File: src/rtl/mips_alu.sv
`default_nettype none
// ============================================================================
// Module   : mips_alu
// Purpose  : 32-bit MIPS-style execute-stage ALU with registered result/zero.
// Revision : 1.0 - initial release
// ============================================================================
module mips_alu #(
    parameter int WIDTH = 32
) (
    input  logic             clk,
    input  logic             rst_n,
    input  logic [WIDTH-1:0] reg1,
    input  logic [WIDTH-1:0] reg2,
    input  logic [4:0]       shamt,
    input  logic [3:0]       select,
    output logic [WIDTH-1:0] out,
    output logic             zero_flag
);

    localparam logic [3:0] c_OP_AND  = 4'd0;
    localparam logic [3:0] c_OP_OR   = 4'd1;
    localparam logic [3:0] c_OP_ADD  = 4'd2;
    localparam logic [3:0] c_OP_SUB  = 4'd6;
    localparam logic [3:0] c_OP_SLT  = 4'd7;
    localparam logic [3:0] c_OP_SLTU = 4'd8;
    localparam logic [3:0] c_OP_XOR  = 4'd9;
    localparam logic [3:0] c_OP_NOR  = 4'd10;
    localparam logic [3:0] c_OP_SLL  = 4'd11;
    localparam logic [3:0] c_OP_SRL  = 4'd12;

    logic [WIDTH-1:0] w_result;
    logic             w_lt_signed;
    logic             w_lt_unsigned;
    logic [WIDTH-1:0] r_out;
    logic             r_zero;

    // Signed compare uses the native signed operator, so it stays correct
    // where a subtract-and-check-sign scheme would overflow.
    assign w_lt_signed   = $signed(reg1) < $signed(reg2);
    assign w_lt_unsigned = reg1 < reg2;

    always_comb begin
        w_result = '0;
        case (select)
            c_OP_AND:  w_result = reg1 & reg2;
            c_OP_OR:   w_result = reg1 | reg2;
            c_OP_ADD:  w_result = reg1 + reg2;
            c_OP_SUB:  w_result = reg1 - reg2;
            c_OP_SLT:  w_result = {{(WIDTH-1){1'b0}}, w_lt_signed};
            c_OP_SLTU: w_result = {{(WIDTH-1){1'b0}}, w_lt_unsigned};
            c_OP_XOR:  w_result = reg1 ^ reg2;
            c_OP_NOR:  w_result = ~(reg1 | reg2);
            c_OP_SLL:  w_result = reg2 << shamt;
            c_OP_SRL:  w_result = reg2 >> shamt;
            default:   w_result = '0;
        endcase
    end

    always_ff @(posedge clk) begin
        if (!rst_n) begin
            r_out  <= '0;
            r_zero <= 1'b1;
        end else begin
            r_out  <= w_result;
            r_zero <= (w_result == '0);
        end
    end

    assign out       = r_out;
    assign zero_flag = r_zero;

endmodule
`default_nettype wire

File: config.mk
export PLATFORM = asap7
export DESIGN_NAME = mips_alu
export DESIGN_NICKNAME = d
export VERILOG_FILES = /design/src/rtl/mips_alu.sv
export SDC_FILE = /design/constraint.sdc
export NUM_CORES = 1
export LEC_CHECK = 0
export ABC_AREA = 1
export ABC_CLOCK_PERIOD_IN_PS = 618
export BUFFER_PORTS_ARGS = -buffer_cell BUFx2_ASAP7_75t_R
export CAP_MARGIN = 20
export CORE_MARGIN = 2.5
export CORE_UTILIZATION = 37
export CORNER = BC
export DETAILED_ROUTE_END_ITERATION = 7
export SETUP_SLACK_MARGIN = 2.0
export SLEW_MARGIN = 25
export SYNTH_ARGS = -nofsm -noshare
export SYNTH_HDL_FRONTEND = slang
export SYNTH_SLANG_ARGS = --single-unit
File: constraint.sdc
# times in ps, capacitances in fF
create_clock -name clk -period 618 [get_ports clk]
set_input_delay 123.6 -clock clk [delete_from_list [all_inputs] [get_ports clk]]
set_output_delay 123.6 -clock clk [all_outputs]
set_load 3 [all_outputs]
# After elaboration in Yosys (flattened, before gate mapping)
# Cells that the tools add are included.
dict set report totals {
  reg_bits 33
  inputBits 75
}
dict set report classes {
  addsub 2
  order_cmp 2
  n_eq_ne 9
  n_shift 2
  muxes 1
  bitwise_logic 4
  n_reduce_logical 2
}
# op count
set ops {}
lappend ops {{one-hot mux 32 bit (10 select lines)} 1}
lappend ops {{< comparator 32 bit} 2}
lappend ops {{adder 32 bit} 1}
lappend ops {{bitwise AND 32 bit} 1}
lappend ops {{zero test 32 bit} 1}
lappend ops {{NOT 32 bit} 1}
lappend ops {{OR 32 bit} 1}
lappend ops {{left shift 32 x 5 -> 32 bit} 1}
lappend ops {{right shift 32 x 5 -> 32 bit} 1}
lappend ops {{subtractor 32 bit} 1}
lappend ops {{bitwise XOR 32 bit} 1}
lappend ops {{== test 4 bit, second input constant} 5}
lappend ops {{== test 4 x 3 -> 1 bit, second input constant} 2}
lappend ops {{== test 4 x 1 -> 1 bit, second input constant} 1}
lappend ops {{== test 4 x 2 -> 1 bit, second input constant} 1}
lappend ops {{zero test 4 bit} 1}

# Logic depth before layout (Yosys ltp)
# Gate-level depths: netlist of the first run.
dict set report logic_depth {
  word_depth 4
  depth_mapped 23
}

# Worst setup path before layout of the first run
# OpenSTA, ideal clock, no wires.
dict set report synth_timing {
  path_type {in2reg}
  startpoint {in reg2[24]}
  endpoint {reg r_zero, in the netlist zero_flag}
  t_arrival_ps 432.9
  required_ps 602.9
  setup_slack_ps 170.0
  stages 21
  path_buffers 1
  path_cell_list {BUFx6f -> XNOR2x2 -> NAND2x2 -> NOR2x1 -> NAND2x1 -> NOR2x1 -> AOI21x1 -> INVx2 -> AO21x1 -> AOI21x1 -> FAx1 -> NAND2x1 -> AND4x1 -> NAND2x1 -> NOR2x1 -> OAI21x1 -> NOR3x1 -> NAND2x1 -> NOR2x1 -> NAND2x1 -> OAI21x1}
}
dict set report synth_between {
  elab_chain_cells 4
  word_cells_on_any_way 12
}
# element line_no
set synth_lines {}
lappend synth_lines {{start: declaration} 13} ;# input logic [WIDTH-1:0] reg2,
lappend synth_lines {{branches (longest 2 deep; another with subtractor 32 bit)} --}
lappend synth_lines {{one-hot mux 32 bit (10 select lines) (*)} 44} ;# case (select)
lappend synth_lines {{zero test 32 bit (*)} 65} ;# r_zero <= (w_result == '0);
lappend synth_lines {{end signal: assignment} 65}
lappend synth_lines {{end: declaration} 35} ;# logic r_zero;
# Every way passes the cells marked *.
# A chain may end at the register's enable or synchronous reset.

# Final worst setup path of the first run
dict set report layout_timing {
  startpoint {in shamt[1]}
  endpoint {reg r_zero, in the netlist zero_flag}
}
dict set report layout_between {
  elab_chain_cells 3
  word_cells_on_any_way 4
}
# element line_no
set layout_lines {}
lappend layout_lines {{start: declaration} 14} ;# input logic [4:0] shamt,
lappend layout_lines {{right shift 32 x 5 -> 32 bit / left shift 32 x 5 -> 32 bit (equally long branches)} {54, 53}}
lappend layout_lines {{one-hot mux 32 bit (10 select lines) (*)} 44}
lappend layout_lines {{zero test 32 bit (*)} 65}
# Every way passes the cells marked *; elsewhere a longest branch is shown, timed or not.

==> results of run 1 <==
## cell usage after synthesis (all sizes together)
| library cell | number |
|---|---|
| AND2 | 116 |
| AND3 | 28 |
| AND4 | 9 |
| AO21 | 71 |
| AO22 | 1 |
| AO32 | 2 |
| AOI21 | 276 |
| AOI211 | 7 |
| AOI22 | 18 |
| BUF | 99 |
| DFFHQN | 33 |
| FA | 3 |
| INV | 254 |
| MAJ | 3 |
| NAND2 | 307 |
| NAND3 | 34 |
| NOR2 | 300 |
| NOR3 | 10 |
| OA21 | 62 |
| OA211 | 1 |
| OA22 | 4 |
| OAI21 | 276 |
| OAI22 | 9 |
| OR2 | 11 |
| OR3 | 1 |
| OR4 | 3 |
| XNOR2 | 28 |
| XOR2 | 32 |
## logic make-up (layout without fill, tap and decap cells)
group | Yosys count | after routing | share of synthesized area [%]
flops | 33 | 33 | 4.81
fa+ha+maj | 6 | 6 | 0.503
buf+inv | 353 | 382 | 10.2
xor+xnor | 60 | 60 | 4.81
simple gates | 819 | 819 | 38.2
compound gates | 727 | 727 | 41.6
## worst max-delay path by stage
stage / to / slack, ps / depth (start not counted) / start
detailed placement: zero_flag / 131 / 20 / reg2[12]
CTS: zero_flag / 174 / 21 / reg2[12]
floorplan: zero_flag / 170 / 21 / reg2[24]
finish: zero_flag / 160 / 14 / shamt[1]
global placement: zero_flag / 133 / 21 / reg2[12]
global route: zero_flag / 155 / 21 / reg2[12]
## layer usage
metal | global-route usage (%) | part of all wire, % | wire [µm] | vias to the layer above
M2 | 22.2 | 36 | 2390 | 9687
M7 | 0 | 0 | 0 | -
M5 | 2.47 | 4.0 | 265 | 7
M3 | 19.2 | 47 | 3110 | 1328
M1 | - | - | - | 6561
M4 | 3.53 | 13 | 897 | 136
M6 | 0 | 0.075 | 5 | 0
## state kept, by name, summed over array words and instances, names as in the netlist
name / cells
out: 32
zero_flag: 1
## placed cells by master (no fill, tap or decap), types with 17 or more instances in the layout
cell / instances
AND3x1: 28
OAI21x1: 276
OA21x2: 62
AOI22x1: 18
XOR2x2: 32
DFFHQNx1: 33
XNOR2x2: 28
INVx2: 17
AO21x1: 71
BUFx2: 107
AOI21x1: 276
INVx1: 236
AND2x2: 112
NOR2x1: 294
NAND3x1: 34
NAND2x1: 296
## final cells by class
class / count / area, µm² / area share, %
repair buffers: 120 / 9.11 / 4.41
flip-flops and latches: 33 / 9.62 / 4.66
clock buffers: 6 / 1.31 / 0.635
multi-input cells: 1612 / 170 / 82.3
well taps: 170 / 4.96 / 2.40
clock inverters: 2 / 0.175 / 0.0847
inverters: 254 / 11.4 / 5.51
## power groups by stage
stage	Sequential (µW)	Clock (µW)	Combinational [µW]
after global placement	93.5	0	525
after global routing	91.1	101	552
after detailed placement	93.6	0	528
final	90.9	97.4	535
after floorplan	93.3	0	449
after CTS	91.1	99.4	529
## metrics by stage
stage	util, %	area (µm²)	cells	hold slack [ps]
3_5_place_dp	38.6	205	2189	153
4_1_cts	38.9	207	2197	109
2_1_floorplan	-	200	1998	126
3_3_place_gp	38.6	205	2189	152
6_report	38.9	207	2197	110
5_1_grt	38.9	207	2197	112
==> impl_metrics.env, run 1 <==
export IMPL_gr_usage_all_layers_pct=9.77
export IMPL_antenna_cells=0
export IMPL_yosysTopAreaCellShare_pct=16.1
export IMPL_synth_distinct_cells=42
export IMPL_start_util_pct=37.6
export IMPL_pin_count=108
export IMPL_sw_frac_of_total_pct=54.6
export IMPL_routed_wl_mm=6.66
export IMPL_fp_dieArea_um2=798
export IMPL_required_ps=647
export IMPL_run_status="finished clean"
export IMPL_drive_gt1_share_pct=20.8
export IMPL_p_int_uw=328
export IMPL_area_delta_synth_final_pct=3.30
export IMPL_worstPathArrival_ps=486
export IMPL_cp_max_fo=54
export IMPL_cp_slowest_stage_delay_ps=90
export IMPL_p_per_area_nw_per_um2=3500
export IMPL_final_setup_viol_count=0
export IMPL_ys_warn_count=1
export IMPL_whs_path_depth=2
export IMPL_setup_slack_ps=160
export IMPL_gp_congestion=0.676
export IMPL_power_switching_uw=395
export IMPL_worst_pin_slew_ps=229
export IMPL_cts_resized=0
export IMPL_grt_overflow_total=0
export IMPL_min_from="rst_n"
export IMPL_path_delay_family="buffers and inverters"
export IMPL_root_buffer="BUFx8"
export IMPL_grt_max_degree=63
export IMPL_num_vias=17700
export IMPL_grt_pass1_vias=15200
export IMPL_leakage_uw=0.128
export IMPL_fin_crit_sh_pct=74.1
export IMPL_htree_levels=2
export IMPL_hold_class="in2reg"
export IMPL_ctsHoldBuffers=0
export IMPL_syn_area_um2=200
export IMPL_layout_nets=2104
export IMPL_yosysSeqAreaShare_pct=4.81
export IMPL_synth_seq_cells=33
export IMPL_slowest_stage="INVx2"
export IMPL_postSynthCellCount=1998
export IMPL_pre_cts_ws_ps=131
export IMPL_viasPerCell=8.07
export IMPL_cts_path_max_buffers=2
export IMPL_crit_type="in2reg"
export IMPL_syn_num_nets=2076
export IMPL_cts_sink_count=33
export IMPL_max_clock_freq_ghz=2.18
export IMPL_wl_per_cell_um=3.03
export IMPL_end_kind="flip-flop"
export IMPL_critPathBufInv=2
export IMPL_p_clk_share_pct=13.5
export IMPL_cts_buffers=5
export IMPL_syn_avg_cell_area_um2=0.100
export IMPL_critPathMostFrequentCell="NOR2x1"
export IMPL_comb_power_share_pct=74.0
export IMPL_die_w_um=28.3
export IMPL_rsz0062_at_grt="false"
export IMPL_core_um2=532
export IMPL_portBuffers=107
export IMPL_hold_end="zero_flag"
export IMPL_finalSetupTns_ps=0
export IMPL_drc=0
export IMPL_die_h_um=28.3
export IMPL_cts_tree="built"
export IMPL_slew_headroom_pct=28.5
export IMPL_cap_viol_max_count=0
export IMPL_cp_start_kind="input port"
export IMPL_ant_nets=0
export IMPL_ys_top_cells_by_area="AOI21x1 16%, OAI21x1 16%, NAND2x1 13%, NOR2x1 13%, INVx1 5.2%"
export IMPL_path_cells="BUFx2, INVx2, NOR2x1, AO21x1, NAND2x1, NOR2x1, AO21x1, NOR3x1, OAI21x1, NOR2x1, NAND2x1, NOR2x1, NAND3x1, OAI21x1"
export IMPL_finalMaxSlewViolations=0
export IMPL_clkTransAtPathRegs_ps=14
export IMPL_drt_iter0_markers=283
export IMPL_post_cts_setup_buffers=0
export IMPL_num_rows=85
export IMPL_grt_first_pass_wirelength_mm=9.49
export IMPL_synth_area_leader_cell="AOI21x1"
export IMPL_hpwl_mm=5.84
export IMPL_seqPwrFrac_pct=12.6
export IMPL_nFillCells=2821
export IMPL_hold_viol=0
export IMPL_vdd_drop_max_mv=1.13
export IMPL_period_needed_ps=458
export IMPL_p_total_uw=723
export IMPL_drt_pass1_iterations=4
No activity file was read; power rests on OpenSTA's default activity.
==> inputs of run 2 (changes only) <==
--- a/config.mk
+++ b/config.mk
@@ -6,7 +6,7 @@
 export NUM_CORES = 1
 export LEC_CHECK = 0
 export ABC_AREA = 1
-export ABC_CLOCK_PERIOD_IN_PS = 618
+export ABC_CLOCK_PERIOD_IN_PS = 470
 export BUFFER_PORTS_ARGS = -buffer_cell BUFx2_ASAP7_75t_R
 export CAP_MARGIN = 20
 export CORE_MARGIN = 2.5
==> constraint.sdc (replaced) <==
# times in ps, capacitances in fF
create_clock -name clk -period 470 [get_ports clk]
set_input_delay 94 -clock clk [delete_from_list [all_inputs] [get_ports clk]]
set_output_delay 94 -clock clk [all_outputs]
set_load 3 [all_outputs]
==> run 2 against run 1 <==
Compared with the run above: worst setup slack got worse by 96 ps; core utilization increased by 0.75 points; cell count increased by 1.9%; sequential power increased by 32%; worst hold slack got worse by 28 ps; via count increased by 1.1%; final area increased by 1.9%; combinational power increased by 34%; sequential share of layout area decreased by 0.088 points; largest cell class unchanged.
==> impl_metrics.env, run 2 (synthesis results as in run 1) <==
export IMPL_hold_end="zero_flag"
export IMPL_cts_buffers=5
export IMPL_grt_max_degree=68
export IMPL_drc=0
export IMPL_hold_viol=0
export IMPL_die_h_um=28.3
export IMPL_grt_first_pass_wirelength_mm=9.61
export IMPL_antenna_cells=0
export IMPL_p_per_area_nw_per_um2=4580
export IMPL_grt_overflow_total=0
export IMPL_layout_nets=2146
export IMPL_required_ps=498
export IMPL_final_cell_mix="296 x NAND2x1, 294 x NOR2x1, 276 x AOI21x1, 276 x OAI21x1, 236 x INVx1"
export IMPL_slew_headroom_pct=52.1
export IMPL_min_from="rst_n"
export IMPL_final_setup_viol_count=0
export IMPL_final_common_cell="NAND2x1"
export IMPL_post_cts_setup_buffers=0
export IMPL_leakage_uw=0.132
export IMPL_vdd_drop_max_mv=1.71
export IMPL_run_status="finished clean"
export IMPL_drt_pass1_iterations=4
export IMPL_num_vias=17900
export IMPL_wl_per_cell_um=3.05
export IMPL_ff_latch_area_um2=9.62
export IMPL_path_cells="BUFx2, XNOR2x2, AND2x4, INVx2, NOR2x1, NAND2x1, NOR2x1, AOI21x1, INVx2, AO21x1, AOI21x1, FAx1, NAND2x1, AND4x1, NAND2x1, NOR2x1, OAI21x1, NOR3x1, NAND2x1, NOR2x1, NAND2x1, OAI21x1"
export IMPL_portBuffers=107
export IMPL_gp_congestion=0.655
export IMPL_cp_start_kind="input port"
export IMPL_cp_slowest_stage_delay_ps=36
export IMPL_worstPathArrival_ps=434
export IMPL_die_w_um=28.3
export IMPL_cts_resized=0
export IMPL_rsz0062_at_grt="false"
export IMPL_routed_wl_mm=6.82
export IMPL_setup_slack_ps=64.3
export IMPL_crit_type="in2reg"
export IMPL_root_buffer="BUFx8"
export IMPL_num_rows=85
export IMPL_critPathBufInv=3
export IMPL_largest_reg_flops=32
export IMPL_pin_count=108
export IMPL_ctsHoldBuffers=0
export IMPL_slowest_stage="FAx1"
export IMPL_fin_crit_sh_pct=86.3
export IMPL_gr_usage_all_layers_pct=9.95
export IMPL_pre_cts_ws_ps=28.8
export IMPL_fp_dieArea_um2=798
export IMPL_core_um2=532
export IMPL_area_delta_synth_final_pct=5.28
export IMPL_drt_iter0_markers=319
export IMPL_setup_worst_path_start="reg1[22]"
export IMPL_cp_max_fo=6
export IMPL_drive_gt1_share_pct=22.4
export IMPL_cts_sink_count=33
export IMPL_dpl_instance_area_um2=209
export IMPL_clkTransAtPathRegs_ps=13
export IMPL_finalMaxSlewViolations=0
export IMPL_htree_levels=2
export IMPL_design_area_um2=211
export IMPL_fin_util_pct=39.6
export IMPL_end_kind="flip-flop"
export IMPL_worst_pin_slew_ps=153
export IMPL_critPathMostFrequentCell="NAND2x1"
export IMPL_finalSetupTns_ps=0
export IMPL_multi_input_area_um2=170
export IMPL_hold_slack_ps=81.6
export IMPL_cts_tree="built"
export IMPL_viasPerCell=8.00
export IMPL_whs_path_depth=2
export IMPL_ant_nets=0
export IMPL_period_needed_ps=406
export IMPL_grt_pass1_vias=15300
export IMPL_max_clock_freq_ghz=2.47
export IMPL_cap_viol_max_count=0
export IMPL_hpwl_mm=6.04
export IMPL_path_delay_family="simple AND/OR/NAND/NOR gates"
export IMPL_cts_path_max_buffers=2
export IMPL_hold_class="in2reg"
export IMPL_nFillCells=2782
export IMPL_start_util_pct=37.6
[run 2: layout make-up]
cell class	count	area share (%)
clock buffer	6	0.623
clock inverter	2	0.0831
sequential	33	4.57
inverter	254	5.41
tap	170	2.35
timing repair buffer	162	6.21
multi-input combinational	1612	80.8
[run 2: routing by layer]
metal	wire (µm)	global-route usage (%)	vias up	part of all wire (%)
M1	-	-	6646	-
M2	2380	22.0	9711	35
M3	3260	20.2	1404	48
M4	967	3.87	147	14
M5	207	1.94	4	3.0
M6	0	0	0	0
M7	0	0	-	0
[run 2: where the power goes]
group	total, µW	internal, µW	leakage, µW	switching (µW)
Sequential	120	117	0.00534	2.33
Clock	128	79.2	0.00135	48.9
Combinational	717	243	0.125	473
Total	964	440	0.132	525
[run 2: through the flow]
step / total power [µW] / std cells
floorplan: 714 / 1998
global placement: 827 / 2231
detailed placement: 832 / 2231
CTS: 960 / 2239
global route: 993 / 2239
finish: 964 / 2239
[run 2: how the worst max path moves through the flow]
stage | endpoint | slack [ps] | depth (start not counted)
final | zero_flag | 64 | 22
after global routing | zero_flag | 54 | 22
after CTS | zero_flag | 72 | 21
after detailed placement | zero_flag | 29 | 21
after global placement | zero_flag | 31 | 22
after floorplan | zero_flag | 52 | 21
==> inputs of run 3 (changes only) <==
--- a/config.mk
+++ b/config.mk
@@ -6,7 +6,7 @@
 export NUM_CORES = 1
 export LEC_CHECK = 0
 export ABC_AREA = 1
-export ABC_CLOCK_PERIOD_IN_PS = 470
+export ABC_CLOCK_PERIOD_IN_PS = 338
 export BUFFER_PORTS_ARGS = -buffer_cell BUFx2_ASAP7_75t_R
 export CAP_MARGIN = 20
 export CORE_MARGIN = 2.5
==> constraint.sdc (replaced) <==
# times in ps, capacitances in fF
create_clock -name clk -period 338 [get_ports clk]
set_input_delay 67.6 -clock clk [delete_from_list [all_inputs] [get_ports clk]]
set_output_delay 67.6 -clock clk [all_outputs]
set_load 3 [all_outputs]
==> run 3 against run 2 <==
Compared with the run above: the flow now finishes with violations (negative setup slack); global-route usage grew 0.33 points; sequential share of layout area shrank 0.54 points; clock power grew 62%; critical path depth shrank 1; non-clock buffer count grew 280; worst setup slack lost 67 ps; core utilization grew 5.4 points; via count grew 6.5%.
==> impl_metrics.env, run 3 (synthesis results as in run 1) <==
export IMPL_fin_util_pct=45.0
export IMPL_rsz0062_at_grt="true"
export IMPL_gp_congestion=0.657
export IMPL_largest_reg_flops=32
export IMPL_fin_crit_sh_pct=101
export IMPL_die_h_um=28.3
export IMPL_wl_per_cell_um=2.76
export IMPL_layout_nets=2426
export IMPL_gr_usage_all_layers_pct=10.3
export IMPL_final_common_cell="BUFx3"
export IMPL_ctsHoldBuffers=0
export IMPL_worstPathArrival_ps=367
export IMPL_grt_first_pass_wirelength_mm=10.0
export IMPL_final_cell_count_no_fill=2519
export IMPL_vdd_drop_max_mv=2.53
export IMPL_violations="negative setup slack"
export IMPL_grt_max_degree=30
export IMPL_leakage_uw=0.157
export IMPL_final_setup_viol_count=1
export IMPL_start_util_pct=37.6
export IMPL_worst_pin_slew_ps=96.2
export IMPL_required_ps=365
export IMPL_routed_wl_mm=6.95
export IMPL_clkTransAtPathRegs_ps=12
export IMPL_cts_sink_count=33
export IMPL_num_vias=19100
export IMPL_setup_slack_ps=-2.80
export IMPL_end_kind="flip-flop"
export IMPL_ant_nets=0
export IMPL_drive_gt1_share_pct=32.7
export IMPL_area_delta_synth_final_pct=19.5
export IMPL_num_rows=85
export IMPL_cts_tree="built"
export IMPL_cap_viol_max_count=0
export IMPL_cp_start_kind="input port"
export IMPL_fp_dieArea_um2=798
export IMPL_max_clock_freq_ghz=2.93
export IMPL_p_per_area_nw_per_um2=6350
export IMPL_htree_levels=2
export IMPL_final_cell_mix="319 x BUFx3, 289 x NAND2x1, 287 x NOR2x1, 276 x AOI21x1, 276 x OAI21x1"
export IMPL_run_status="complete, but fails checks"
export IMPL_die_w_um=28.3
export IMPL_antenna_cells=0
export IMPL_cts_path_max_buffers=2
export IMPL_drt_pass1_iterations=4
export IMPL_whs_path_depth=2
export IMPL_period_needed_ps=341
export IMPL_nFillCells=2842
export IMPL_drt_iter0_markers=353
export IMPL_dp_cells=2482
export IMPL_cp_max_fo=3
export IMPL_hold_class="in2reg"
export IMPL_drc=0
export IMPL_hold_viol=0
export IMPL_cts_buffers=5
export IMPL_root_buffer="BUFx8"
export IMPL_grt_overflow_total=0
export IMPL_portBuffers=107
export IMPL_pin_count=108
export IMPL_finalMaxSlewViolations=0
export IMPL_core_um2=532
export IMPL_crit_type="in2reg"
export IMPL_hpwl_mm=6.22
export IMPL_grt_pass1_vias=16900
export IMPL_viasPerCell=7.57
export IMPL_slew_headroom_pct=69.9
-- run 3: layer usage --
metal | part of all wire (%) | wire, µm | vias up | GRT usage [%]
M7 | 0 | 0 | - | 0
M5 | 3.3 | 230 | 0 | 2.13
M6 | 0 | 0 | 0 | 0
M4 | 14 | 978 | 143 | 3.45
M2 | 35 | 2400 | 10400 | 23.1
M1 | - | - | 7205 | -
M3 | 48 | 3340 | 1344 | 20.9
-- run 3: area by class of cell --
type / count / area, µm² / share of cell area, %
clock buffer: 8 / 1.78 / 0.744
inverter: 254 / 11.5 / 4.83
multi-input combinational: 1612 / 171 / 71.5
sequential: 33 / 9.62 / 4.02
tap: 170 / 4.96 / 2.07
timing repair buffer: 442 / 40.3 / 16.9
-- run 3: stage by stage --
step / setup slack, ps / setup TNS [ps] / area, µm² / hold WS, ps / total power [µW]
after floorplan: -49.6 / -65.2 / 201 / 69.8 / 996
after global placement: -48.3 / -80.1 / 233 / 97.2 / 1270
after detailed placement: -48.8 / -85.9 / 233 / 99.1 / 1280
after CTS: 0.844 / 0 / 238 / 56.4 / 1510
after global routing: -10.1 / -10.1 / 239 / 59.5 / 1570
final: -2.80 / -2.80 / 239 / 59.2 / 1520
-- run 3: worst paths after layout --
kind / start / end
worst max-delay path: reg2[8] / zero_flag
worst min-delay path: rst_n / zero_flag
-- run 3: where the power goes --
| group | internal [µW] | switching (µW) |
|---|---|---|
| sequential | 163 | 3.20 |
| combinational | 455 | 691 |
| clock | 146 | 61.3 |
-- run 3: critical path: stages --
cell     delay, ps
BUFx12f         10
XNOR2x2         30
AOI21x1         14
OAI21x1         15
AOI21x1         12
OAI21x1         15
AOI21x1         14
INVx2            7
AO21x1          17
AOI21x1         12
FAx1            36
NAND2x1         12
AND4x1          23
NAND2x1          8
NOR2x1          10
OAI21x1         15
NOR3x1          11
NAND2x1          8
NOR2x1           9
NAND2x1          8
OAI21x1          9
-- run 3: repair_timing --
item	4_1_cts	5_1_grt
gates resized for setup	67	19
pin swaps	54	23
setup buffers	23	6
setup endpoints to repair	1	2
